==> src/rtl/fault_monitor_seq_if.sv <==
// Raw-sample handshake bundle feeding fault_monitor_seq (valid/ready plus the three sensor channels).
interface fault_monitor_seq_if;
  logic        sample_valid;
  logic        sample_ready;
  logic [15:0] current_in;
  logic [15:0] vibration_in;
  logic [15:0] temperature_in;

  modport master (
    output sample_valid,
    output current_in,
    output vibration_in,
    output temperature_in,
    input  sample_ready
  );

  modport slave (
    input  sample_valid,
    input  current_in,
    input  vibration_in,
    input  temperature_in,
    output sample_ready
  );
endinterface

==> src/rtl/fault_monitor_seq.sv <==
// Window-averaging sequencer and fault debouncer in front of the combinational fault classifier.
// Optional macro FAULT_MON_FAST_TRIP_EN: classifier code 3'b100 trips on the first window it appears.
module fault_monitor_seq #(
  parameter int unsigned WIN_LOG2 = 3,
  parameter int unsigned CONFIRM  = 3
) (
  input  logic                clk,
  input  logic                rst,
  fault_monitor_seq_if.slave  smp,
  output logic [15:0]         avg_current,
  output logic [15:0]         avg_vibration,
  output logic [15:0]         avg_temperature,
  input  logic [2:0]          class_fault,
  output logic [2:0]          last_class,
  output logic                eval_strobe,
  output logic                trip,
  output logic [2:0]          fault_code,
  input  logic                trip_ack
);

  localparam int unsigned DATA_W  = 16;
  localparam int unsigned SUM_W   = DATA_W + WIN_LOG2;
  localparam int unsigned CNT_W   = WIN_LOG2;
  localparam int unsigned MATCH_W = $clog2(CONFIRM + 1);

  localparam logic [CNT_W-1:0]   CNT_LAST  = {CNT_W{1'b1}};
  localparam logic [MATCH_W-1:0] MATCH_MAX = MATCH_W'(CONFIRM);

  localparam logic [1:0] ST_ACCUM   = 2'd0;
  localparam logic [1:0] ST_EVAL    = 2'd1;
  localparam logic [1:0] ST_TRIPPED = 2'd2;

  logic [1:0]         state_q, state_d;
  logic [SUM_W-1:0]   sum_cur_q, sum_cur_d;
  logic [SUM_W-1:0]   sum_vib_q, sum_vib_d;
  logic [SUM_W-1:0]   sum_tmp_q, sum_tmp_d;
  logic [CNT_W-1:0]   cnt_q, cnt_d;
  logic [MATCH_W-1:0] match_q, match_d;
  logic [2:0]         prev_q, prev_d;
  logic [DATA_W-1:0]  avg_cur_q, avg_cur_d;
  logic [DATA_W-1:0]  avg_vib_q, avg_vib_d;
  logic [DATA_W-1:0]  avg_tmp_q, avg_tmp_d;
  logic [2:0]         last_class_q, last_class_d;
  logic               eval_strobe_q, eval_strobe_d;
  logic               trip_q, trip_d;
  logic [2:0]         fault_code_q, fault_code_d;

  logic               accept;
  logic [SUM_W-1:0]   nsum_cur, nsum_vib, nsum_tmp;
  logic [MATCH_W-1:0] match_upd;
  logic               trip_now;

  // Ready is a pure state decode so no sample can slip in during EVAL or TRIPPED.
  assign smp.sample_ready = (state_q == ST_ACCUM);
  assign accept           = smp.sample_valid & smp.sample_ready;

  assign nsum_cur = sum_cur_q + SUM_W'(smp.current_in);
  assign nsum_vib = sum_vib_q + SUM_W'(smp.vibration_in);
  assign nsum_tmp = sum_tmp_q + SUM_W'(smp.temperature_in);

  // Next-state: accumulate, classify/debounce, wait for acknowledge.
  always_comb begin
    state_d       = state_q;
    sum_cur_d     = sum_cur_q;
    sum_vib_d     = sum_vib_q;
    sum_tmp_d     = sum_tmp_q;
    cnt_d         = cnt_q;
    match_d       = match_q;
    prev_d        = prev_q;
    avg_cur_d     = avg_cur_q;
    avg_vib_d     = avg_vib_q;
    avg_tmp_d     = avg_tmp_q;
    last_class_d  = last_class_q;
    eval_strobe_d = 1'b0;
    trip_d        = trip_q;
    fault_code_d  = fault_code_q;
    match_upd     = match_q;
    trip_now      = 1'b0;

    case (state_q)
      ST_ACCUM: begin
        if (accept) begin
          if (cnt_q == CNT_LAST) begin
            avg_cur_d = DATA_W'(nsum_cur >> WIN_LOG2);
            avg_vib_d = DATA_W'(nsum_vib >> WIN_LOG2);
            avg_tmp_d = DATA_W'(nsum_tmp >> WIN_LOG2);
            sum_cur_d = '0;
            sum_vib_d = '0;
            sum_tmp_d = '0;
            cnt_d     = '0;
            state_d   = ST_EVAL;
          end else begin
            sum_cur_d = nsum_cur;
            sum_vib_d = nsum_vib;
            sum_tmp_d = nsum_tmp;
            cnt_d     = cnt_q + CNT_W'(1);
          end
        end
      end

      ST_EVAL: begin
        last_class_d  = class_fault;
        eval_strobe_d = 1'b1;
        // A repeat of the previous non-zero code extends the run; anything else restarts it.
        if ((class_fault != 3'b000) && (class_fault == prev_q)) begin
          match_upd = (match_q == MATCH_MAX) ? match_q : match_q + MATCH_W'(1);
        end else begin
          match_upd = (class_fault != 3'b000) ? MATCH_W'(1) : '0;
        end
        match_d  = match_upd;
        prev_d   = class_fault;
        trip_now = (match_upd == MATCH_MAX);
`ifdef FAULT_MON_FAST_TRIP_EN
        if (class_fault == 3'b100) begin
          trip_now = 1'b1;
        end
`else
`endif
        if (trip_now) begin
          trip_d       = 1'b1;
          fault_code_d = class_fault;
          state_d      = ST_TRIPPED;
        end else begin
          state_d      = ST_ACCUM;
        end
      end

      ST_TRIPPED: begin
        if (trip_ack) begin
          trip_d       = 1'b0;
          fault_code_d = 3'b000;
          match_d      = '0;
          prev_d       = 3'b000;
          state_d      = ST_ACCUM;
        end
      end

      default: begin
        state_d = ST_ACCUM;
      end
    endcase
  end

  always_ff @(posedge clk) begin
    if (rst) begin
      state_q       <= ST_ACCUM;
      sum_cur_q     <= '0;
      sum_vib_q     <= '0;
      sum_tmp_q     <= '0;
      cnt_q         <= '0;
      match_q       <= '0;
      prev_q        <= 3'b000;
      avg_cur_q     <= '0;
      avg_vib_q     <= '0;
      avg_tmp_q     <= '0;
      last_class_q  <= 3'b000;
      eval_strobe_q <= 1'b0;
      trip_q        <= 1'b0;
      fault_code_q  <= 3'b000;
    end else begin
      state_q       <= state_d;
      sum_cur_q     <= sum_cur_d;
      sum_vib_q     <= sum_vib_d;
      sum_tmp_q     <= sum_tmp_d;
      cnt_q         <= cnt_d;
      match_q       <= match_d;
      prev_q        <= prev_d;
      avg_cur_q     <= avg_cur_d;
      avg_vib_q     <= avg_vib_d;
      avg_tmp_q     <= avg_tmp_d;
      last_class_q  <= last_class_d;
      eval_strobe_q <= eval_strobe_d;
      trip_q        <= trip_d;
      fault_code_q  <= fault_code_d;
    end
  end

  assign avg_current     = avg_cur_q;
  assign avg_vibration   = avg_vib_q;
  assign avg_temperature = avg_tmp_q;
  assign last_class      = last_class_q;
  assign eval_strobe     = eval_strobe_q;
  assign trip            = trip_q;
  assign fault_code      = fault_code_q;

endmodule

==> src/flat_wrapper.sv <==
// flat-port wrapper written by rule: the top's interface ports become plain ports
module fault_monitor_seq_flat 
#(
  parameter int unsigned WIN_LOG2 = 3,
  parameter int unsigned CONFIRM  = 3
)
  (clk, rst, avg_current, avg_vibration, avg_temperature, class_fault, last_class, eval_strobe, trip, fault_code, trip_ack, smp_sample_valid, smp_current_in, smp_vibration_in, smp_temperature_in, smp_sample_ready);
  fault_monitor_seq_if smp_i ();
  input  logic clk;
  input  logic rst;
  output logic [15:0] avg_current;
  output logic [15:0] avg_vibration;
  output logic [15:0] avg_temperature;
  input  logic [2:0] class_fault;
  output logic [2:0] last_class;
  output logic eval_strobe;
  output logic trip;
  output logic [2:0] fault_code;
  input  logic trip_ack;
  input wire logic [$bits(smp_i.sample_valid)-1:0] smp_sample_valid;
  input wire logic [$bits(smp_i.current_in)-1:0] smp_current_in;
  input wire logic [$bits(smp_i.vibration_in)-1:0] smp_vibration_in;
  input wire logic [$bits(smp_i.temperature_in)-1:0] smp_temperature_in;
  output wire logic [$bits(smp_i.sample_ready)-1:0] smp_sample_ready;
  assign smp_i.sample_valid = smp_sample_valid;
  assign smp_i.current_in = smp_current_in;
  assign smp_i.vibration_in = smp_vibration_in;
  assign smp_i.temperature_in = smp_temperature_in;
  assign smp_sample_ready = smp_i.sample_ready;
  fault_monitor_seq #(.WIN_LOG2(WIN_LOG2), .CONFIRM(CONFIRM)) u_core (.clk(clk), .rst(rst), .smp(smp_i), .avg_current(avg_current), .avg_vibration(avg_vibration), .avg_temperature(avg_temperature), .class_fault(class_fault), .last_class(last_class), .eval_strobe(eval_strobe), .trip(trip), .fault_code(fault_code), .trip_ack(trip_ack));
endmodule
==> config.mk <==
export PLATFORM = asap7
export DESIGN_NAME = fault_monitor_seq_flat
export DESIGN_NICKNAME = d
export VERILOG_FILES = /design/src/rtl/fault_monitor_seq_if.sv /design/src/rtl/fault_monitor_seq.sv /design/src/flat_wrapper.sv
export SDC_FILE = /design/constraint.sdc
export NUM_CORES = 1
export LEC_CHECK = 0
export BUFFER_PORTS_ARGS = -buffer_cell BUFx2_ASAP7_75t_R
export CAP_MARGIN = 30
export CORE_MARGIN = 2
export CORE_UTILIZATION = 54
export CORNER = BC
export DETAILED_ROUTE_END_ITERATION = 8
export PLACE_DENSITY = 0.85
export SYNTH_ARGS = -nofsm -noshare
export SYNTH_HDL_FRONTEND = slang
export SYNTH_SLANG_ARGS = --single-unit
==> constraint.sdc <==
# times in ps, capacitances in fF
create_clock -name clk -period 270 [get_ports clk]
set_input_delay 13.5 -clock clk [delete_from_list [all_inputs] [get_ports clk]]
set_output_delay 13.5 -clock clk [all_outputs]
set_load 2 [all_outputs]
==> asap7_excerpts/config.mk <==
# Some lines of asap7/config.mk
# A value set with ?= is a default, which the design's own settings replace.
export DONT_USE_CELLS          = *x1p*_ASAP7* *xp*_ASAP7*
export DONT_USE_CELLS          += SDF* ICG*
export IO_PLACER_H             ?= M4
export IO_PLACER_V             ?= M5
export PLACE_DENSITY ?= 0.60
export MIN_ROUTING_LAYER       ?= M2
export MIN_CLK_ROUTING_LAYER   ?= M4
export MAX_ROUTING_LAYER       ?= M7
==> asap7_excerpts/tech.lef <==
# Some lines of asap7/lef/asap7_tech_1x_201209.lef
LAYER M2
  TYPE ROUTING ;
  DIRECTION HORIZONTAL ;
  WIDTH 0.018 ;
  PITCH 0.045 0.036 ;
END M2
LAYER M3
  TYPE ROUTING ;
  DIRECTION VERTICAL ;
  PITCH 0.036 ;
  WIDTH 0.018 ;
END M3
LAYER M4
  TYPE ROUTING ;
  DIRECTION HORIZONTAL ;
  PITCH 0.048 ;
  WIDTH 0.024 ;
END M4
LAYER M5
  TYPE ROUTING ;
  DIRECTION VERTICAL ;
  PITCH 0.048 ;
  WIDTH 0.024 ;
END M5
LAYER M6
  TYPE ROUTING ;
  DIRECTION HORIZONTAL ;
  PITCH 0.064 ;
  WIDTH 0.032 ;
END M6
LAYER M7
  TYPE ROUTING ;
  DIRECTION VERTICAL ;
  PITCH 0.064 ;
  WIDTH 0.032 ;
  TYPE ROUTING ;
  DIRECTION VERTICAL ;
END M7
# Some lines of asap7/lef/asap7sc7p5t_28_R_1x_220121a.lef
SITE asap7sc7p5t
  CLASS CORE ;
  SIZE 0.054 BY 0.270 ;
END asap7sc7p5t
==> asap7_excerpts/setRC.tcl <==
# Some lines of asap7/setRC.tcl
# kohm/um and fF/um, for estimates until the routed wires are extracted.
set_layer_rc -layer M2 -resistance 4.62311E-02 -capacitance 1.84542E-01
set_layer_rc -layer M3 -resistance 3.63251E-02 -capacitance 1.53955E-01
set_layer_rc -layer M4 -resistance 2.03083E-02 -capacitance 1.89434E-01
set_layer_rc -layer M5 -resistance 1.93005E-02 -capacitance 1.71593E-01
set_layer_rc -layer M6 -resistance 1.18619E-02 -capacitance 1.76146E-01
set_layer_rc -layer M7 -resistance 1.25311E-02 -capacitance 1.47030E-01
set_wire_rc -signal -resistance 3.23151E-02 -capacitance 1.73323E-01
set_wire_rc -clock -resistance 5.13971E-02 -capacitance 1.44549E-01
==> asap7_excerpts/cells.lib <==
/* An excerpt, not the whole library; the values are those that the flow read. It holds, for a
   selection of cell families, the type with the most instances after synthesis of the first run.
   Some cells of the worst setup path after synthesis of the first run are included. Delay tables
   are given for some arcs of that path, cut to the rows and columns near its slews and loads. Where
   several tables fit an arc's edges, the slowest sets its delay; tables that set no delay on this
   path are left out. The other tables are samples, cut to their first index points. Units and
   nominal conditions, the same in each file, are given once. Other cells, attributes and tables are
   omitted. */
/* asap7/lib/NLDM/asap7sc7p5t_AO_RVT_FF_nldm_211120.lib.gz */
library (asap7sc7p5t_AO_RVT_FF_nldm_211120) {
  delay_model : table_lookup;
  capacitive_load_unit (1,ff);
  leakage_power_unit : "1pW";
  time_unit : "1ps";
  voltage_unit : "1V";
  input_threshold_pct_fall : 50;
  input_threshold_pct_rise : 50;
  nom_temperature : 0;
  nom_voltage : 0.77;
  output_threshold_pct_fall : 50;
  output_threshold_pct_rise : 50;
  slew_lower_threshold_pct_fall : 10;
  slew_lower_threshold_pct_rise : 10;
  slew_upper_threshold_pct_fall : 90;
  slew_upper_threshold_pct_rise : 90;
  operating_conditions (PVT_0P77V_0C) {
    process : 1;
    temperature : 0;
    voltage : 0.77;
  }
  lu_table_template (delay_template_7x7_x1) {
    variable_1 : input_net_transition;
    variable_2 : total_output_net_capacitance;
  }
  cell (AO21x2_ASAP7_75t_R) {
    area : 0.10206;
    pin (Y) {
      direction : output;
      function : "(A1 * A2) + (B)";
      max_capacitance : 92.16;
      timing () {
        related_pin : "B";
        timing_sense : positive_unate;
        timing_type : combinational;
        when : "(!A1 * A2)";
        cell_fall (delay_template_7x7_x1) {
          index_1 ("5, 10, 20, 40");
          index_2 ("1.44, 2.88, 5.76");
          values ( \
            "18.1785, 20.662, 24.7912", \
            "19.3055, 21.7976, 25.9234", \
            "21.5549, 24.0298, 28.1465", \
            "25.3365, 27.9075, 32.0717" \
          );
        }
      }
    }
    pin (A1) {
      direction : input;
      capacitance : 0.619635;
      rise_capacitance : 0.619635;
      fall_capacitance : 0.612907;
    }
    pin (A2) {
      direction : input;
      capacitance : 0.635558;
      rise_capacitance : 0.635482;
      fall_capacitance : 0.635558;
    }
    pin (B) {
      direction : input;
      capacitance : 0.635811;
      rise_capacitance : 0.628616;
      fall_capacitance : 0.635811;
    }
  }
}
/* asap7/lib/NLDM/asap7sc7p5t_INVBUF_RVT_FF_nldm_220122.lib.gz */
library (asap7sc7p5t_INVBUF_RVT_FF_nldm_211120) {
  cell (INVx1_ASAP7_75t_R) {
    area : 0.04374;
    leakage_power () {
      value : 32.6162;
    }
    pin (Y) {
      direction : output;
      function : "!A";
      max_capacitance : 46.08;
    }
    pin (A) {
      direction : input;
      capacitance : 0.683716;
      rise_capacitance : 0.683678;
      fall_capacitance : 0.683716;
    }
  }
}
/* asap7/lib/NLDM/asap7sc7p5t_OA_RVT_FF_nldm_211120.lib.gz */
library (asap7sc7p5t_OA_RVT_FF_nldm_211120) {
  lu_table_template (delay_template_7x7_x1) {
    variable_1 : input_net_transition;
    variable_2 : total_output_net_capacitance;
  }
  cell (OA31x2_ASAP7_75t_R) {
    area : 0.2187;
    pin (Y) {
      direction : output;
      function : "(A1 * B1) + (A2 * B1) + (A3 * B1)";
      max_capacitance : 92.16;
      timing () {
        related_pin : "A3";
        timing_sense : positive_unate;
        timing_type : combinational;
        cell_fall (delay_template_7x7_x1) {
          index_1 ("5, 10, 20");
          index_2 ("1.44, 2.88");
          values ( \
            "16.5854, 19.1138", \
            "17.837, 20.3607", \
            "20.5818, 23.0957" \
          );
        }
      }
    }
    pin (A1) {
      direction : input;
      capacitance : 0.976859;
      rise_capacitance : 0.958731;
      fall_capacitance : 0.976859;
    }
    pin (A2) {
      direction : input;
      capacitance : 0.981166;
      rise_capacitance : 0.965254;
      fall_capacitance : 0.981166;
    }
    pin (A3) {
      direction : input;
      capacitance : 1.15869;
      rise_capacitance : 1.15869;
      fall_capacitance : 1.1571;
    }
    pin (B1) {
      direction : input;
      capacitance : 0.556164;
      rise_capacitance : 0.556164;
      fall_capacitance : 0.54864;
    }
  }
}
/* asap7/lib/NLDM/asap7sc7p5t_SIMPLE_RVT_FF_nldm_211120.lib.gz */
library (asap7sc7p5t_SIMPLE_RVT_FF_nldm_250407) {
  lu_table_template (delay_template_7x7) {
    variable_1 : input_net_transition;
    variable_2 : total_output_net_capacitance;
  }
  cell (AND2x2_ASAP7_75t_R) {
    area : 0.08748;
    pin (Y) {
      direction : output;
      function : "(A * B)";
      max_capacitance : 92.16;
      timing () {
        related_pin : "A";
        timing_sense : positive_unate;
        timing_type : combinational;
        cell_fall (delay_template_7x7) {
          index_1 ("5, 10, 20");
          index_2 ("1.44, 2.88, 5.76");
          values ( \
            "14.7889, 17.0451, 20.8803", \
            "16.4898, 18.7461, 22.5859", \
            "19.8157, 22.0731, 25.917" \
          );
        }
      }
    }
    pin (A) {
      direction : input;
      capacitance : 0.565527;
      rise_capacitance : 0.565527;
      fall_capacitance : 0.554236;
    }
    pin (B) {
      direction : input;
      capacitance : 0.577011;
      rise_capacitance : 0.576139;
      fall_capacitance : 0.577011;
    }
  }
  cell (NOR2x2_ASAP7_75t_R) {
    area : 0.1458;
    pin (Y) {
      direction : output;
      function : "(!A * !B)";
      max_capacitance : 92.16;
      timing () {
        related_pin : "B";
        timing_sense : negative_unate;
        timing_type : combinational;
        cell_rise (delay_template_7x7) {
          index_1 ("10, 20");
          index_2 ("1.44, 2.88, 5.76");
          values ( \
            "7.48035, 9.57951, 13.4041", \
            "9.25752, 12.0381, 16.54" \
          );
        }
      }
    }
    pin (A) {
      direction : input;
      capacitance : 2.10831;
      rise_capacitance : 2.03878;
      fall_capacitance : 2.10831;
    }
    pin (B) {
      direction : input;
      capacitance : 2.22658;
      rise_capacitance : 2.22658;
      fall_capacitance : 2.22236;
    }
  }
  cell (XNOR2x2_ASAP7_75t_R) {
    area : 0.16038;
    cell_leakage_power : 154.365;
    leakage_power () {
      value : 154.365;
    }
    pin (Y) {
      direction : output;
      function : "(A * B) + (!A * !B)";
      max_capacitance : 92.16;
    }
    pin (A) {
      direction : input;
      capacitance : 1.08224;
      rise_capacitance : 1.07583;
      fall_capacitance : 1.08224;
    }
    pin (B) {
      direction : input;
      capacitance : 1.01434;
      rise_capacitance : 1.01434;
      fall_capacitance : 0.918217;
    }
  }
}
/* asap7/lib/NLDM/asap7sc7p5t_SEQ_RVT_FF_nldm_220123.lib */
library (asap7sc7p5t_SEQ_RVT_FF_nldm_220123) {
  lu_table_template (delay_template_7x7) {
    variable_1 : input_net_transition;
    variable_2 : total_output_net_capacitance;
  }
  power_lut_template (passive_power_template_7x1) {
    variable_1 : input_transition_time;
  }
  cell (DFFHQNx1_ASAP7_75t_R) {
    area : 0.2916;
    leakage_power () {
      value : 150.698;
    }
    pin (QN) {
      direction : output;
      function : "IQN";
      max_capacitance : 46.08;
      timing () {
        related_pin : "CLK";
        timing_sense : non_unate;
        timing_type : rising_edge;
        cell_rise (delay_template_7x7) {
          index_1 ("5, 10");
          index_2 ("0.72, 1.44, 2.88");
          values ( \
            "33.7549, 37.0862, 42.5329", \
            "35.3278, 38.6193, 44.0722" \
          );
        }
      }
    }
    pin (CLK) {
      direction : input;
      capacitance : 0.52201;
      rise_capacitance : 0.517449;
      fall_capacitance : 0.52201;
      internal_power () {
        when : "(!D * !QN)";
        fall_power (passive_power_template_7x1) {
          index_1 ("5, 10");
          values ( \
            "0.729938, 0.724046" \
          );
        }
      }
    }
    pin (D) {
      direction : input;
      capacitance : 0.62135;
      rise_capacitance : 0.62135;
      fall_capacitance : 0.619256;
    }
    ff (IQN,IQNN) {
      clocked_on : "CLK";
      next_state : "!D";
    }
  }
}
# ---- Yosys cells after proc, flatten, opt, wreduce, memory -nomap -nowiden
# Index checks and enable logic that the tools add are counted.
dict set report word_totals {
  ff_bits 123
  input_bits 55
  out_inout_bits 57
  wordCells 61
}
dict set report classes {
  reduce_logical 9
  addsub 5
  eq_ne 10
  bitwise 1
  mux 22
}
# cell count
set op_table {}
lappend op_table {{19-bit by 16-bit adder with 19-bit output} 3}
lappend op_table {{19-bit two-way mux} 3}
lappend op_table {{2-bit two-way mux} 7}
lappend op_table {{3-bit one-hot mux with 2 select lines} 2}
lappend op_table {{3-bit two-way mux} 3}
lappend op_table {{3-bit AND reduction} 3}
lappend op_table {{2-bit equality test (second input constant)} 3}
lappend op_table {{2-bit inequality test (second input constant)} 3}
lappend op_table {{2-bit one-hot mux with 3 select lines} 1}
lappend op_table {{1-bit two-way mux} 4}
lappend op_table {{2-bit one-hot mux with 2 select lines} 1}
lappend op_table {{2-bit AND reduction} 2}
lappend op_table {{3-bit by 1-bit adder with 3-bit output (second input constant)} 1}
lappend op_table {{3-bit equality test} 1}
lappend op_table {{3-bit equality test (second input constant)} 1}
lappend op_table {{3-bit nonzero test} 1}
lappend op_table {{2-bit by 1-bit adder with 2-bit output (second input constant)} 1}
lappend op_table {{2-bit by 1-bit equality test with 1-bit output (second input constant)} 1}
lappend op_table {{2-bit logical NOT} 1}
lappend op_table {{2-bit by 1-bit inequality test with 1-bit output (second input constant)} 1}
lappend op_table {{1-bit one-hot mux with 2 select lines} 1}
lappend op_table {{2-bit nonzero test} 1}
lappend op_table {{1-bit AND} 1}
lappend op_table {{1-bit logical AND} 1}

# ---- Longest topological paths before layout
# Gate-level depths: netlist of the first run.
dict set report depth {
  word_depth 7
  ltp_mapped 13
  mapped_depth_nobuf 12
}

# ---- Worst setup path after synthesis of the first run
# No wires, ideal clock.
dict set report synth_path {
  path_type {reg-to-reg}
  from {register u_core.sum_tmp_q[0]}
  to {register u_core.sum_tmp_q[12]}
  t_required_ps 254.6
  arrival_ps 268.2
  period_less_slack_ps 283.6
  stages_incl_launch_ff 13
  slack_ps -13.6
  setup_time_ps 15.4
  path_buffers 0
  path_cell_list {DFFHQNx1 > INVx1 > AND2x2 > FAx1 > INVx1 > OA211x2 > OA31x2 > OA211x2 > AO21x2 > AO22x2 > OR3x1 > OA211x2 > NOR2x2}
}
dict set report synth_via {
  elab_chain_cells 2
}
# element line
set synth_lines {}
lappend synth_lines {{start, declared} fault_monitor_seq.sv:36} ;# logic [SUM_W-1:0] sum_tmp_q, sum_tmp_d;
lappend synth_lines {{start signal, assigned} fault_monitor_seq.sv:164} ;# sum_tmp_q <= sum_tmp_d;
lappend synth_lines {{19-bit by 16-bit adder with 19-bit output} fault_monitor_seq.sv:59} ;# assign nsum_tmp = sum_tmp_q + SUM_W'(smp.temperature_in);
lappend synth_lines {{19-bit two-way mux} fault_monitor_seq.sv:83} ;# if (cnt_q == CNT_LAST) begin
# Every way passes these cells.
# A chain may end at the register's enable or synchronous reset.

# ---- Final worst setup path of the first run
# Ends and elaborated chain as after synthesis.

# ---- Use of the excerpt's cells after synthesis of the first run
# lib_cell count area_um2
set synth_cell_usage {}
lappend synth_cell_usage {INVx1 147 6.430}
lappend synth_cell_usage {DFFHQNx1 123 35.867}
lappend synth_cell_usage {XNOR2x2 77 12.349}
lappend synth_cell_usage {AND2x2 61 5.336}
lappend synth_cell_usage {OA31x2 3 0.656}
lappend synth_cell_usage {NOR2x2 1 0.146}
lappend synth_cell_usage {AO21x2 1 0.102}
lappend synth_cell_usage {{other types (37)} 520 57.810}
lappend synth_cell_usage {total 933 118.696}

# ---- Worst setup path after synthesis of the first run, arc by arc
# No wires, ideal clock.
dict set report synth_path_start {
  path_type {reg-to-reg}
  launch_clock_arrival_ps 0.0
}
# lib_cell arc edges input_transition_ps fanout output_load_fF arc_delay_ps
set synth_arcs {}
lappend synth_arcs {DFFHQNx1 CLK->QN rise->rise 0.0 1 0.68 32.0}
lappend synth_arcs {INVx1 A->Y rise->fall 12.4 3 2.08 10.1}
lappend synth_arcs {AND2x2 A->Y fall->fall 13.0 1 1.65 17.8}
lappend synth_arcs {FAx1 CI->CON fall->rise 7.8 2 1.77 19.9}
lappend synth_arcs {INVx1 A->Y rise->fall 35.7 2 1.43 12.4}
lappend synth_arcs {OA211x2 C->Y fall->fall 15.2 2 2.51 32.5}
lappend synth_arcs {OA31x2 A3->Y fall->fall 14.0 2 1.11 18.4}
lappend synth_arcs {OA211x2 A1->Y fall->fall 8.8 2 1.21 22.7}
lappend synth_arcs {AO21x2 B->Y fall->fall 10.7 4 3.44 22.7}
lappend synth_arcs {AO22x2 B1->Y fall->fall 13.0 3 2.85 23.7}
lappend synth_arcs {OR3x1 C->Y fall->fall 11.9 1 0.44 19.9}
lappend synth_arcs {OA211x2 C->Y fall->fall 7.2 1 2.22 29.4}
lappend synth_arcs {NOR2x2 B->Y fall->rise 13.2 1 0.62 6.7}
dict set report synth_capture {
  arrival_ps 268.2
  t_required_ps 254.6
  slack_ps -13.6
}

==> flow_summary.toml, run 1 <==
[status]
outcome = "finished with violations"
violations = "setup timing"

[synth]
synth_seq_cells = 123
synth_area_per_cell_um2 = 0.127
synth_nets = 991
ys_top_cells_by_area = "DFFHQNx1 30%, XNOR2x2 10%, OAI22x1 8.8%"
yosys.cell_types.count = 44
ys_seq_area_share_pct = 30.2
synth_ff_type = "DFFHQNx1"
yosysTopAreaCell = "DFFHQNx1"
yosysTopAreaCellShare_pct = 30.2
synth_area_um2 = 119
yosys_warnings = 1
synth-async-reset-ratio_pct = 0
postSynthCellCount = 933

[finish]
fill_cells = 1006
syn2layout_area_growth_pct = 18.2
finalNetCount = 1173
register_area_um2 = 35.9
drive_above_1_share_pct = 46.7
n_antenna_cell = 0
multi_input_area_um2 = 73.5

[clocking]
cts_tree = "built"
numClockSinks = 123
clockBufferDepth = 2
clk_root_buffer_cell = "BUFx4"
htreeDepth = 4
worstSkewPairLatency_ps = 62
path_clk_slew_ps = 12
cts_buffers = 17

[place]
io_buffer_count = 111
place_hpwl_um = 1850
gp_congestion = 0.588

[timing]
worstMarginPinSlew_ps = 116
drv_slew = 0
fin_ws_ps = -6.30
period_needed_ps = 276
hold_viol = 0
max_freq_mhz = 3620
holdWs_ps = 2.03
rsz0062_at_grt = "true"
fin_crit_sh_pct = 102
relSlewSlack_pct = 63.6
setup_viol = 2
fin_worst_skew_ps = 3.80

[floorplanning]
die_h_um = 18.8
pin_count = 112
num_rows = 54
die_w_um = 18.8
initial_core_util_pct = 55.2
coreArea_um2 = 215
dieArea_um2 = 354

[power_and_ir_drop]
vdd_drop_max_v = 0.00638
clkPwrFrac_pct = 31.7
p_switching_mw = 0.813
sw_frac_of_total_pct = 30.2
combPwrFrac_pct = 35.5
power_mw = 2.69
power_frac_seq_pct = 32.7
total_leakage_power_nw = 95.5
p_int_mw = 1.88
powerDensity_mw_per_mm2 = 19200

[route]
firstDrtPassIters = 3
wl_m2_um = 985
drc = 0
detail_route.vias_per_cell = 7.19
vias = 8882
drt_iter0_markers = 107
routed-wl-m3_um = 1230
wl_per_cell_um = 2.06
wirelength_um = 2540
routed-wl-m4_um = 254
ant_nets = 0

[setup_path]
start_kind = "flip-flop"
arrival_ps = 328
critPathMaxFanout = 4
cp-end-kind = "flip-flop"
cp.required_ps = 322
path_class = "flip-flop to flip-flop"

[job]
drv_cap = 0

[global_route]
grt_max_degree = 41
grt_use_total_pct = 8.52
grt_pass1_wl_um = 4050
grt_use_m4_pct = 2.86
grtUsagem3_pct = 17.3
grt_pass1_vias = 8299
top_usage_layer = "M2"
grt_use_m2_pct = 19.1
grt-ovfl-total = 0

[min_path]
hp-class = "primary input to flip-flop"
kinds of logic after synthesis:
family                     Yosys count  synth area share, %
xor gates and xnor gates           107                 14.5
buffers and inverters              187                 7.96
DFF                                123                 30.2
adders and majority gates           19                 2.28
AOI/OAI and AO/OA                  259                 26.8
and+or+nand+nor                    238                 18.3
area by class of cell:
type                       instances  area share (%)
inverter                         149            4.68
sequential                       123            25.6
clock inverter                     2           0.104
multi-input combinational        623            52.4
timing repair buffer             201            11.0
clock buffer                      29            3.95
tap                              108            2.25
placed cells by master, fill, tap and decap left out, types with 13 or more instances in the layout:
cell,instances
BUFx2,166
INVx1,146
DFFHQNx1,123
XNOR2x2,77
OAI22x1,72
AND2x2,61
OA21x2,46
NAND2x1,42
AO21x1,36
NOR2x1,33
BUFx3,33
OR3x1,30
OA211x2,29
XOR2x2,26
AND3x1,24
AOI21x1,24
OR2x2,16
MAJx2,16
BUFx10,16
AO22x1,14
OAI21x1,13
worst max-delay path, stage by stage, from the launching register on:
cell      delay [ps]
DFFHQNx1          36
INVx1              8
AND2x2            16
FAx1              20
INVx1             13
OA211x2           30
OA31x2            19
OA211x2           23
AO21x2            23
AO22x2            23
OR3x1             19
OA211x2           28
NOR2x2             7
final timing paths:
| kind | endpoint | startpoint | slack, ps | cells past startpoint |
|---|---|---|---|---|
| setup / recovery | u_core.sum_tmp_q[12]$_SDFFE_PP0P_ | u_core.sum_tmp_q[0]$_SDFFE_PP0P_ | -6 | 12 |
| hold / removal | u_core.fault_code[2]$_SDFFE_PP0P_ | class_fault[2] | 2 | 5 |
| setup reg to reg | u_core.sum_tmp_q[12]$_SDFFE_PP0P_ | u_core.sum_tmp_q[0]$_SDFFE_PP0P_ | -6 | 12 |
| hold reg to reg | u_core.avg_current[8]$_SDFFE_PP0P_ | u_core.avg_current[8]$_SDFFE_PP0P_ | 35 | 1 |
synth_stat cells (all sizes together) (29+ instances only):
library cell / count
OAI22: 72
OA211: 29
BUF: 38
OA21: 46
AO21: 38
NAND2: 43
AND2: 61
NOR2: 34
DFFHQN: 123
OR3: 31
XNOR2: 81
INV: 149
per-layer routing:
metal  share of wire, %  vias up
M7                    0        -
M6                    0        0
M5                  2.7        0
M4                   10       84
M3                   49      499
M2                   39     4796
M1                    -     3503
stage by stage:
stage	utilization, %	cells	cell area, um^2	setup WS (ps)	setup TNS [ps]
after CTS	65.0	1229	140	-5.77	-7.09
after detailed placement	60.4	1143	130	-6.82	-11.6
after global routing	65.3	1235	140	-14.2	-32.0
after floorplan	-	933	119	-8.75	-13.5
after global placement	60.4	1143	130	-3.63	-3.63
final	65.3	1235	140	-6.30	-7.22
registers in the layout, summed over array words and instances (netlist names), 2 cells and up:
signal and cells:
u_core.sum_tmp_q 19, u_core.match_q 2, u_core.last_class 3, u_core.sum_vib_q 19, u_core.cnt_q 3, u_core.prev_q 3
u_core.sum_cur_q 19, u_core.avg_current 16, u_core.avg_vibration 16, u_core.fault_code 3, u_core.avg_temperature 16, u_core.state_q 2
repair_timing:
item                                    4_1_cts  5_1_grt
endpoints found under the hold margin        52        2
resized for setup                             1        3
setup buffers                                 5        4
hold buffers                                 50        2
pin swaps                                     7        6
cloned                                        0        0
endpoints found under the setup margin        5        8
power groups by stage:
| stage | clock (mW) | combinational (mW) | sequential (mW) |
|---|---|---|---|
| after global routing | 0.884 | 0.994 | 0.886 |
| after CTS | 0.860 | 0.954 | 0.881 |
| after global placement | 0 | 0.924 | 0.900 |
| final | 0.855 | 0.958 | 0.881 |
| after floorplan | 0 | 0.804 | 0.886 |
| after detailed placement | 0 | 0.929 | 0.901 |
Power figures use the tool's default switching activity.
==> run 2, diff against run 1 <==
CORE_UTILIZATION = 55   (was 54)
CTS_BUF_LIST = BUFx8_ASAP7_75t_R   (was not set)
PLACE_DENSITY = 0.87   (was 0.85)
==> run 2 against run 1 <==
  * The run now ends clean
  * Highest routed layer unchanged
  * Final area is 2.7% lower
  * Register-to-register slack better by 9 ps
  * Count of clock-buffer cells in the layout is 8 lower
  * Critical path type unchanged
  * Clock power is 23% lower
  * Die area is 1.4% lower
  * Via count is 1.7% lower
==> flow_summary.toml, run 2 (same netlist as run 1, synthesis figures left out) <==
[route]
vias = 8731
drc = 0
ant_nets = 0
wl_per_cell_um = 2.09
detail_route.vias_per_cell = 7.31
drt_iter0_markers = 125
wirelength_um = 2490
firstDrtPassIters = 4

[setup_path]
cp.required_ps = 310
crit_path_top_delay_cell = "DFFHQNx1"
path_class = "flip-flop to flip-flop"
critPathMaxFanout = 4
arrival_ps = 307
reg2reg_depth = 12
r2r-end = "u_core.sum_tmp_q[12]$_SDFFE_PP0P_"
path_common_cell = "OA211x2"
crit_path_start = "u_core.sum_tmp_q[0]$_SDFFE_PP0P_"
path_cells = "INVx2, AND2x4, FAx1, INVx1, OA211x2, OA31x2, OA211x2, AO21x2, AO22x2, OR3x1, OA211x2, NOR2x2"
crit_buf_inv = 2
max_stage_delay_ps = 39
cp-end-kind = "flip-flop"
regToRegSetupSlack_ps = 3
start_kind = "flip-flop"
crit_family = "compound AO/OA/AOI/OAI gates"
reg2reg_from = "u_core.sum_tmp_q[0]$_SDFFE_PP0P_"
endpoint = "u_core.sum_tmp_q[12]$_SDFFE_PP0P_"
cp.depth = 12

[finish]
register_area_um2 = 35.9
finalNetCount = 1133
drive_above_1_share_pct = 44.9
n_antenna_cell = 0
fin_area_um2 = 137
fill_cells = 985
top_regs = "u_core.sum_cur_q: 19 flops, u_core.sum_tmp_q: 19 flops, u_core.sum_vib_q: 19 flops"
syn2layout_area_growth_pct = 15.0
multi_input_area_um2 = 73.7
mostFrequentLayoutCells = "146 x INVx1, 123 x DFFHQNx1, 119 x BUFx2"
layout_commonest_cell = "INVx1"

[timing]
max_freq_mhz = 3740
tns_ps = 0
fin_crit_sh_pct = 99.0
relSlewSlack_pct = 62.4
worstMarginPinSlew_ps = 120
period_needed_ps = 267
setup_viol = 0
rsz0062_at_grt = "true"
drv_slew = 0
hold_viol = 0
fin_worst_skew_ps = 4.01

[clocking]
worstSkewPairLatency_ps = 48
path_clk_slew_ps = 14
clk_root_buffer_cell = "BUFx8"
numClockSinks = 123
htreeDepth = 4
cts_tree = "built"
cts_buffers = 17
clockBufferDepth = 2

[place]
gp_congestion = 0.584
place_hpwl_um = 1870
io_buffer_count = 111
place_area_um2 = 130

[floorplanning]
coreArea_um2 = 209
num_rows = 53
pin_count = 112
die_h_um = 18.7
die_w_um = 18.7
dieArea_um2 = 349
initial_core_util_pct = 56.7

[power_and_ir_drop]
vdd_drop_max_v = 0.00556
total_leakage_power_nw = 92.8
powerDensity_mw_per_mm2 = 18300

[job]
drv_cap = 0

[global_route]
grt_use_total_pct = 8.56
grt_pass1_vias = 8101
grt_max_degree = 37
grt-ovfl-total = 0
grt_pass1_wl_um = 3930

[min_path]
hp-class = "primary input to flip-flop"

[status]
outcome = "finished clean"
run 2: cell types whose count changed in the layout (fill, tap and decap cells not counted), sizes merged:
cell / previous run / this run
BUF: 230 / 182
INV: 151 / 160
run 2: area by class of cell:
cell class / count / area share [%]
clock buffer: 21 / 2.69
clock inverter: 11 / 0.598
inverter: 149 / 4.81
multi-input combinational: 623 / 54.0
sequential: 123 / 26.3
tap: 106 / 2.26
timing repair buffer: 161 / 9.39
run 2: layer usage:
metal / track usage [%] / part of all wire, % / vias to the layer above / wire length (um)
M4: 2.97 / 11 / 85 / 286
M2: 18.9 / 37 / 4705 / 922
M7: 0 / 0 / - / 0
M1: - / - / 3421 / -
M5: 2.41 / 3.4 / 0 / 84
M6: 0 / 0 / 0 / 0
M3: 17.3 / 48 / 520 / 1200
run 2: repair_timing:
action | in CTS | in global routing
resized for setup | 2 | 7
hold endpoints to repair | 9 | 0
endpoints found under the setup margin | 4 | 12
setup buffers | 4 | 10
hold buffers | 8 | 0
pin swaps | 6 | 18
run 2: power breakdown:
part / switching (mW) / internal (mW)
sequential: 0.0727 / 0.807
combinational: 0.453 / 0.508
clock: 0.290 / 0.368
run 2: worst min-delay path, stage by stage:
cell     delay [ps]
BUFx2            10
BUFx2            17
NAND2x1          12
AOI21x1           7
run 2: worst min-delay path by stage:
stage / from / end / slack (ps) / depth (start not counted)
2_1_floorplan: class_fault[2] / u_core.prev_q[2]$_SDFFE_PP0P_ / 18 / 2
3_3_place_gp: u_core.avg_temperature[7]$_SDFFE_PP0P_ / u_core.avg_temperature[7]$_SDFFE_PP0P_ / 35 / 1
3_5_place_dp: u_core.avg_temperature[0]$_SDFFE_PP0P_ / u_core.avg_temperature[0]$_SDFFE_PP0P_ / 35 / 1
4_1_cts: rst / u_core.sum_vib_q[2]$_SDFFE_PP0P_ / 0.9 / 3
5_1_grt: class_fault[2] / u_core.prev_q[2]$_SDFFE_PP0P_ / 0.5 / 4
6_report: class_fault[2] / u_core.prev_q[2]$_SDFFE_PP0P_ / 2 / 4
run 2: per-stage QoR:
step	std cells	utilization (%)	setup WS, ps	power, mW	hold slack (ps)
6_report	1194	65.2	2.82	2.50	2.14
3_5_place_dp	1140	62.0	-10.8	1.83	35.3
5_1_grt	1194	65.2	-5.59	2.56	0.543
4_1_cts	1184	64.6	-1.03	2.48	0.878
2_1_floorplan	933	-	-8.75	1.69	18.3
3_3_place_gp	1140	62.0	-8.86	1.82	35.1
==> run 3, diff against run 2 <==
CORE_UTILIZATION = 60   (was 55)
PLACE_DENSITY = 0.89   (was 0.87)
clock period = 340 ps   (was 270 ps; I/O delays follow)
==> run 3 against run 2 <==
  * Die area decreased by 6.6%
  * Critical path type unchanged
  * Final area down 2.8%
  * Hold slack better by 1.8 ps
  * Global-route usage is 0.45 points higher
  * Critical path depth unchanged
  * Largest power group unchanged
  * Final cell count shrank 3.2%
  * Clock power decreased by 22%
  * Count of clock-buffer cells in the layout is 1 lower
  * Utilization is 3.7 points higher
  * Critical endpoint unchanged
  * Sequential share of layout area rose by 0.74 points
  * Sequential cell count unchanged
==> flow_summary.toml, run 3 (same netlist as run 1, synthesis figures left out) <==
[status]
outcome = "finished clean"

[job]
drv_cap = 0

[clocking]
clk_root_buffer_cell = "BUFx8"
numClockSinks = 123
cts_buffers = 17
htreeDepth = 4
path_clk_slew_ps = 13
cts_tree = "built"
cts-resized-gates = 0
post-cts-setup-buffers = 0
worstSkewPairLatency_ps = 48
clockBufferDepth = 2

[global_route]
grt_max_degree = 32
grt_pass1_wl_um = 3890
grt_use_total_pct = 9.01
grt_pass1_vias = 8033
grt-ovfl-total = 0

[finish]
mostFrequentLayoutCells = "148 x INVx1, 123 x DFFHQNx1, 115 x BUFx2"
fin_area_um2 = 133
n_antenna_cell = 0
syn2layout_area_growth_pct = 11.9
top_regs = "u_core.sum_cur_q: 19 flops, u_core.sum_tmp_q: 19 flops, u_core.sum_vib_q: 19 flops"
fill_cells = 979
drive_above_1_share_pct = 42.5
layout_commonest_cell = "INVx1"
finalNetCount = 1099

[route]
wl_per_cell_um = 2.08
vias = 8500
drt_iter0_markers = 144
firstDrtPassIters = 4
wirelength_um = 2410
ant_nets = 0
drc = 0
detail_route.vias_per_cell = 7.35

[power_and_ir_drop]
powerDensity_mw_per_mm2 = 14600
total_leakage_power_nw = 88.7
power_mw = 1.94
vdd_drop_max_v = 0.00527

[setup_path]
cp-end-kind = "flip-flop"
reg2reg_from = "u_core.sum_tmp_q[0]$_SDFFE_PP0P_"
reg2reg_depth = 12
cp.required_ps = 381
path_class = "flip-flop to flip-flop"
critPathMaxFanout = 4
start_kind = "flip-flop"
r2r-end = "u_core.sum_tmp_q[12]$_SDFFE_PP0P_"
regToRegSetupSlack_ps = 51
arrival_ps = 330

[min_path]
worstHoldStart = "class_fault[1]"
hold_depth = 4
holdPathEnd = "u_core.fault_code[1]$_SDFFE_PP0P_"
hp-class = "primary input to flip-flop"

[floorplanning]
die_w_um = 18.1
initial_core_util_pct = 61.6
num_rows = 51
pin_count = 112
coreArea_um2 = 193
die_h_um = 18.1
dieArea_um2 = 326

[timing]
rsz0062_at_grt = "false"
setup_viol = 0
tns_ps = 0
fin_ws_ps = 51.2
fin_crit_sh_pct = 84.9
drv_slew = 0
worstMarginPinSlew_ps = 116
fin_worst_skew_ps = 3.84
hold_viol = 0
max_freq_mhz = 3460
relSlewSlack_pct = 63.8
period_needed_ps = 289

[place]
io_buffer_count = 111
place_hpwl_um = 1850
place_area_um2 = 128
dp_slack_ps = 47.5
gp_congestion = 0.596
[run 3: how the worst max path moves through the flow]
stage                                startpoint                                end  slack (ps)  cells past startpoint
2_1_floorplan  u_core.sum_tmp_q[0]$_SDFFE_PP0P_  u_core.sum_tmp_q[12]$_SDFFE_PP0P_          56                     12
3_3_place_gp   u_core.sum_tmp_q[0]$_SDFFE_PP0P_  u_core.sum_tmp_q[12]$_SDFFE_PP0P_          50                     12
3_5_place_dp   u_core.sum_tmp_q[0]$_SDFFE_PP0P_  u_core.sum_tmp_q[12]$_SDFFE_PP0P_          47                     12
4_1_cts        u_core.sum_tmp_q[0]$_SDFFE_PP0P_  u_core.sum_tmp_q[12]$_SDFFE_PP0P_          53                     12
5_1_grt        u_core.sum_tmp_q[0]$_SDFFE_PP0P_  u_core.sum_tmp_q[12]$_SDFFE_PP0P_          43                     12
6_report       u_core.sum_tmp_q[0]$_SDFFE_PP0P_  u_core.sum_tmp_q[12]$_SDFFE_PP0P_          51                     12
[run 3: critical path: stages (launching register included)]
cell and delay [ps]:
DFFHQNx1 36, INVx1 11, AND2x2 18, FAx1 22
INVx1 14, OA211x2 34, OA31x2 19, OA211x2 23
AO21x2 23, AO22x2 25, OR3x1 20, OA211x2 30
NOR2x2 7
[run 3: routing by layer]
| metal | global-route usage [%] | wire (um) | share of wire (%) |
|---|---|---|---|
| M2 | 19.5 | 892 | 37 |
| M3 | 18.1 | 1140 | 47 |
| M4 | 2.99 | 259 | 11 |
| M5 | 3.20 | 115 | 4.8 |
| M6 | 0 | 0 | 0 |
| M7 | 0 | 0 | 0 |
[run 3: timing repair]
item,in CTS,in global routing
hold buffers,4,0
endpoints found under the setup margin,0,0
hold endpoints to repair,5,0
[run 3: per-stage QoR]
stage / instances / hold WS (ps) / utilization, %
after floorplan: 933 / 21.8 / -
after global placement: 1120 / 35.0 / 66.5
after detailed placement: 1120 / 35.2 / 66.5
after CTS: 1156 / 0.177 / 68.9
after global routing: 1156 / 2.08 / 68.9
final: 1156 / 3.91 / 68.9
[run 3: report_power, final]
group	leakage, nW	internal, mW	switching, mW
Sequential	20.1	0.641	0.0578
Clock	3.63	0.280	0.230
Combinational	65.0	0.377	0.350
Total	88.7	1.30	0.638
[run 3: cell type report]
cell class	instances	area, um^2	share of cell area [%]
clock buffer	20	3.50	2.64
clock inverter	12	0.875	0.659
inverter	149	6.55	4.93
multi-input combinational	623	73.4	55.3
sequential	123	35.9	27.0
tap	102	2.97	2.24
timing repair buffer	127	9.61	7.24
